## src/rtl/bcd_updown_counter.sv

```systemverilog
// Up/down BCD counter with parallel load, terminal value and cascade flags; count latency 1.
// No backpressure: one step per cycle while en_i is high; wrap/error flags are combinational.
module bcd_updown_counter #(
    parameter int NUM_DIGITS = 2,
    parameter int MAX_COUNT  = 59,
    parameter int BW         = (MAX_COUNT < 1) ? 1 : $clog2(MAX_COUNT + 1)
) (
    input  logic                    clk_i,
    input  logic                    rst_i,
    input  logic                    en_i,
    input  logic                    down_i,
    input  logic                    load_i,
    input  logic [4*NUM_DIGITS-1:0] load_value_i,
    output logic [4*NUM_DIGITS-1:0] count_o,
    output logic [BW-1:0]           count_bin_o,
    output logic                    overflow_o,
    output logic                    underflow_o,
    output logic                    load_err_o
);
    localparam int CW = 4 * NUM_DIGITS;

    function automatic logic [CW-1:0] int_to_bcd(input int v);
        int r;
        r = v;
        int_to_bcd = '0;
        for (int i = 0; i < NUM_DIGITS; i++) begin
            int_to_bcd[4*i +: 4] = 4'(r % 10);
            r = r / 10;
        end
    endfunction

    localparam logic [CW-1:0] MAX_BCD = int_to_bcd(MAX_COUNT);

    logic [CW-1:0] count_q, count_d;
    logic [BW-1:0] count_bin_q, count_bin_d;
    logic [CW-1:0] inc_bcd, dec_bcd;
    logic          carry, borrow;
    logic [16:0]   load_bin;
    logic          nib_bad, load_bad;
    logic          at_max, at_zero;

    // Ripple increment/decrement across all digits in one cycle.
    always_comb begin
        inc_bcd = count_q;
        dec_bcd = count_q;
        carry   = 1'b1;
        borrow  = 1'b1;
        for (int i = 0; i < NUM_DIGITS; i++) begin
            if (carry) begin
                if (count_q[4*i +: 4] == 4'd9) begin
                    inc_bcd[4*i +: 4] = 4'd0;
                end else begin
                    inc_bcd[4*i +: 4] = count_q[4*i +: 4] + 4'd1;
                    carry             = 1'b0;
                end
            end
            if (borrow) begin
                if (count_q[4*i +: 4] == 4'd0) begin
                    dec_bcd[4*i +: 4] = 4'd9;
                end else begin
                    dec_bcd[4*i +: 4] = count_q[4*i +: 4] - 4'd1;
                    borrow            = 1'b0;
                end
            end
        end
    end

    // Load-value decode; 17 bits holds even an all-0xF value without wrapping.
    always_comb begin
        load_bin = '0;
        nib_bad  = 1'b0;
        for (int i = NUM_DIGITS - 1; i >= 0; i--) begin
            load_bin = (load_bin * 17'd10) + {13'd0, load_value_i[4*i +: 4]};
            if (load_value_i[4*i +: 4] > 4'd9) begin
                nib_bad = 1'b1;
            end
        end
        load_bad = nib_bad | (load_bin > 17'(MAX_COUNT));
    end

    assign at_max      = (count_q == MAX_BCD);
    assign at_zero     = (count_q == '0);
    assign overflow_o  = en_i & ~load_i & ~down_i & at_max;
    assign underflow_o = en_i & ~load_i & down_i & at_zero;
    assign load_err_o  = load_i & load_bad;

    always_comb begin
        count_d     = count_q;
        count_bin_d = count_bin_q;
        if (load_i) begin
            if (!load_bad) begin
                count_d     = load_value_i;
                count_bin_d = load_bin[BW-1:0];
            end
        end else if (en_i) begin
            if (!down_i) begin
                if (at_max) begin
                    count_d     = '0;
                    count_bin_d = '0;
                end else begin
                    count_d     = inc_bcd;
                    count_bin_d = count_bin_q + BW'(1);
                end
            end else begin
                if (at_zero) begin
                    count_d     = MAX_BCD;
                    count_bin_d = BW'(MAX_COUNT);
                end else begin
                    count_d     = dec_bcd;
                    count_bin_d = count_bin_q - BW'(1);
                end
            end
        end
    end

    always_ff @(posedge clk_i or posedge rst_i) begin
        if (rst_i) begin
            count_q     <= '0;
            count_bin_q <= '0;
        end else begin
            count_q     <= count_d;
            count_bin_q <= count_bin_d;
        end
    end

    assign count_o     = count_q;
    assign count_bin_o = count_bin_q;

endmodule

```

## config.mk

```make
export PLATFORM = ihp-sg13g2
export DESIGN_NAME = bcd_updown_counter
export DESIGN_NICKNAME = d
export VERILOG_FILES = /design/src/rtl/bcd_updown_counter.sv
export SDC_FILE = /design/constraint.sdc
export NUM_CORES = 1
export LEC_CHECK = 0
export BUFFER_PORTS_ARGS = -buffer_cell sg13g2_buf_1
export CAP_MARGIN = 20
export CORE_ASPECT_RATIO = 1.4
export CORE_MARGIN = 20
export CORE_UTILIZATION = 45
export DETAILED_ROUTE_END_ITERATION = 7
export HOLD_SLACK_MARGIN = 0.03
export PLACE_DENSITY = 0.67
export SLEW_MARGIN = 20
export SYNTH_ARGS = -nofsm -noshare
export SYNTH_HDL_FRONTEND = slang
export SYNTH_SLANG_ARGS = --single-unit
```

## constraint.sdc

```tcl
create_clock -name clk_i -period 1.4 [get_ports clk_i]
set_input_delay 0.35 -clock clk_i [delete_from_list [all_inputs] [get_ports clk_i]]
set_output_delay 0.35 -clock clk_i [all_outputs]
set_load 0.005 [all_outputs]
```

==> impl.org <==
** Finish
- At the end of the flow, the number of nets in the layout was 382.
- For this run, the share of the core covered by cells in the final layout is 0.6620.
- Share of cells above drive strength 1 :: 0.1417
- The library cell used most frequently in the layout, excluding fill and tap cells, is sg13g2_buf_1.
- Total inserted antenna cells :: 0
- Commonest cells after routing, fill and taps aside :: sg13g2_buf_1, sg13g2_o21ai_1, sg13g2_inv_1, sg13g2_a21oi_1, sg13g2_nor2_1
- Layout area overhead :: 39.00%

** Timing
- The number of hold-slack violations in the final timing report is 0.
- Finish-stage setup viols :: 11
- Final clock period utilization by the worst path :: 1.086
- Minimum clock period after layout :: 1.520 ns
- Timing would allow up to 657.9 MHz.
- The max-slew violation total from the final report was 0.
- Once routing completed, OpenROAD measured the worst setup slack at -0.1201 ns.
- Least-Margin Pin Slew :: 0.2015 ns
- Clk_skew :: 0.005046 ns
- Setup repair after global routing could not meet its margin everywhere.
- Adding up every negative setup slack in the final design gives -0.4044 ns.
- Pins over their fanout limit :: 0
- Worst slew margin relative to its limit :: 0.9196

** Synth
- Of the total synthesized cell area, the portion taken by XOR and XNOR cells is 0.05423.
- Leading cell types by total area after synthesis :: sg13g2_dfrbpq_1, sg13g2_o21ai_1, sg13g2_a21oi_1
- Mux share of post-synthesis cell area :: 0.01232
- Yosys cell types :: 32
- Library cell with the largest summed area after synthesis :: sg13g2_dfrbpq_1
- Compound-gate portion of the synthesized area :: 0.2784
- Of the synthesized area, sequential elements account for 0.2329.
- Netlist area before placement :: 2945 um^2
- Post-synth net total :: 263
- Counting every instance in the synthesized netlist gives 250.
- A synthesized cell averages 11.78 um^2.
- By area, the combinational part of the netlist is dominated by simple AND/OR/NAND/NOR gates.
- Share of the synthesized area in the top cell type :: 0.2329
- For this run, the number of Yosys warnings is 1.
- Simple-gate share of the synthesized area :: 0.3087
- FF+latch count, synth :: 14

** Detailed routing
- After the first detailed-routing iteration, the DRC count stood at 170.
- For this block, the via count after detailed routing is 2,265.
- After detailed routing, the total wire length is 8208 um.
- In this run the remaining antenna-violating nets after routing total 0.
- The first TritonRoute pass finished after 4 iterations.
- For this run, design rule violations remaining after detail routing come to 0.
- Ratio of routed vias to standard cells :: 6.172
- Routed length per placed instance :: 22.37 um

** Power and ir drop
- Register share of total power :: 0.449
- Of the total power, the clock network draws 0.104.
- Leakage :: 0.1562 uW
- Total Power Consumption :: 1653 uW
- Switching power :: 561.4 uW
- Share of total power consumed by net switching :: 0.3396
- In this run the power density over the cells is 403.9 nW/um^2.
- Comb pwr share :: 0.446
- VDD sags by at most 0.004762 V.
- Cell-internal power :: 1092 uW

** Floorplan
- The die is 135.7 um tall.
- The die covers 14,710 um^2.
- During I/O placement, the number of pins put on the boundary was 30.
- Total number of tap cells :: 0
- The core region is 6183 um^2.
- The initial utilization of the core area, before any placement, comes to 0.4762.
- The die is 108.4 um wide.
- Cell row count :: 24

** GRT
- In the global route stage, overall resource usage came out at 0.07740.
- Antenna violations before repair :: 0
- Vias in the first global route :: 2,057
- After global routing the overflow that remains totals 0.
- First-pass GRT wire length :: 12,770 um
- Entering global routing, the biggest net connects 9 pins.

** Clock network
- Cell chosen for the clock root :: sg13g2_buf_4
- Clock latency at the later pin of the worst-skew pair :: 0.18 ns
- The longest clock path from root to sink contains 2 buffers.
- CTS built an H-tree with a depth of 1.
- Clock Sinks :: 14
- Clock buffer count from CTS :: 3
- TritonCTS clock tree :: done
- After clock tree synthesis, the clock-pin slew on the worst setup and hold paths is 0.05 ns.

** Hold path
- The tightest min-delay check is of the flip-flop to flip-flop type.
- The worst hold path was traced through 2 stages.
- Hold endpoint :: count_bin_o[3]
- Hold Crit Start :: count_bin_o[3]

** Critical path
- For flop-to-flop paths, the worst setup slack is 0.05 ns.
- Data arrival, critical path :: 1.17 ns
- Worst-path maximum fanout :: 4
- Startpoint class of the critical path :: input pin
- Origin of the worst setup path :: load_value_i[5]
- The worst register-to-register path begins at count_o[4].
- CP endpoint kind :: output pin
- Counting cells, the worst reg-to-reg path comes to 8.
- Required time of the critical path :: 1.05 ns
- The worst setup path is of the input pin to output pin kind.
- In this run the critical register-to-register path is captured at count_bin_o[4].

** Run status
- Violated checks :: setup timing
- Status :: complete, but fails checks

** Placement
- Prior to clock tree synthesis, the placed netlist has a worst setup slack of -0.2063 ns.
- The wire-length estimate of the detail-placed layout is 5723 um.
- The count of buffers added on input and output ports is 29.
- Routability-driven placement finished with a final weighted congestion of 0.4972.

** Job
- Number of max-cap violations :: 0
==> final cells by class <==
| class | count | area [um^2] |
|---|---|---|
| clock buffer | 3 | 43.55 |
| fill | 336 | 2090 |
| inverter | 22 | 127.0 |
| multi-input combinational | 195 | 1987 |
| sequential | 14 | 693.1 |
| timing repair buffer | 133 | 1243 |
==> logic make-up (layout without fill, tap and decap cells) <==
logic type,count (synthesis),after routing
DFF,14,14
xor gates and xnor gates,11,11
muxes,2,2
and+or+nand+nor,101,101
buffers and inverters,41,158
AOI/OAI and AO/OA,81,81
==> flip-flops by register name, summed over array words and instances (netlist names) <==
register	count
count_bin_o	6
count_o	8
==> stage by stage <==
stage	instance area (um^2)	hold slack [ns]	std cells
detailed placement	3475	0.3201	327
floorplan	2945	0.2989	250
global route	4093	0.3558	367
global placement	3475	0.3173	327
CTS	3981	0.3363	371
finish	4093	0.3326	367
==> power groups by stage <==
stage,Sequential (uW),Combinational [uW],Clock [uW]
finish,743,738,173
global route,753,816,187
CTS,746,680,171
detailed placement,748,608,0
global placement,747,605,0
floorplan,722,421,0
==> worst max-delay path, cell delays in order <==
cell	delay, ns
sg13g2_buf_16	0.06
sg13g2_buf_1	0.07
sg13g2_nand2_1	0.06
sg13g2_a22oi_1	0.10
sg13g2_nor3_2	0.11
sg13g2_xnor2_1	0.15
sg13g2_nor2_2	0.07
sg13g2_nor2_2	0.09
sg13g2_inv_4	0.04
sg13g2_buf_8	0.07
==> worst max path at each step <==
stage | end | slack (ns) | cells after the start
4_1_cts | load_err_o | -0.07 | 10
5_1_grt | load_err_o | -0.18 | 10
3_5_place_dp | count_o[2] | -0.21 | 12
3_3_place_gp | count_o[2] | -0.17 | 12
2_1_floorplan | count_bin_o[0] | 0.02 | 9
6_report | load_err_o | -0.12 | 10
==> routing by layer <==
layer / vias to the layer above / wire, um / track usage
Metal1: 1117 / - / -
Metal2: 1030 / 4312 / 0.2277
Metal3: 118 / 3109 / 0.09431
Metal4: 0 / 787 / 0.01130
Metal5: - / 0 / 0
==> cells in the mapped netlist <==
cell and number:
sg13g2_nand2b_2 1, sg13g2_o21ai_1 34, sg13g2_xor2_1 3, sg13g2_or2_1 4
sg13g2_buf_2 4, sg13g2_nor2_2 1, sg13g2_nor3_1 12, sg13g2_buf_1 10
sg13g2_nor2b_1 7, sg13g2_a21oi_1 22, sg13g2_a221oi_1 8, sg13g2_a22oi_1 11
sg13g2_nor2_1 21, sg13g2_or4_1 3, sg13g2_buf_4 2, sg13g2_and3_1 4
sg13g2_nand2_1 18, sg13g2_nand3b_1 1, sg13g2_nor4_1 3, sg13g2_inv_1 21
sg13g2_a21o_1 6, sg13g2_inv_4 1, sg13g2_mux2_1 2, sg13g2_buf_8 3
sg13g2_and2_1 5, sg13g2_nand3_1 6, sg13g2_dfrbpq_1 14, sg13g2_nand4_1 1
sg13g2_nand2b_1 11, sg13g2_xnor2_1 8, sg13g2_nor3_2 1, sg13g2_or3_1 2
==> repair_timing <==
action / in CTS / in global routing
gates resized for setup: 27 / 27
pin swaps: 13 / 21
endpoints found under the setup margin: 4 / 17
hold buffers: 0 / 0
setup buffers: 42 / 7
No activity file was read; power rests on OpenSTA's default activity.
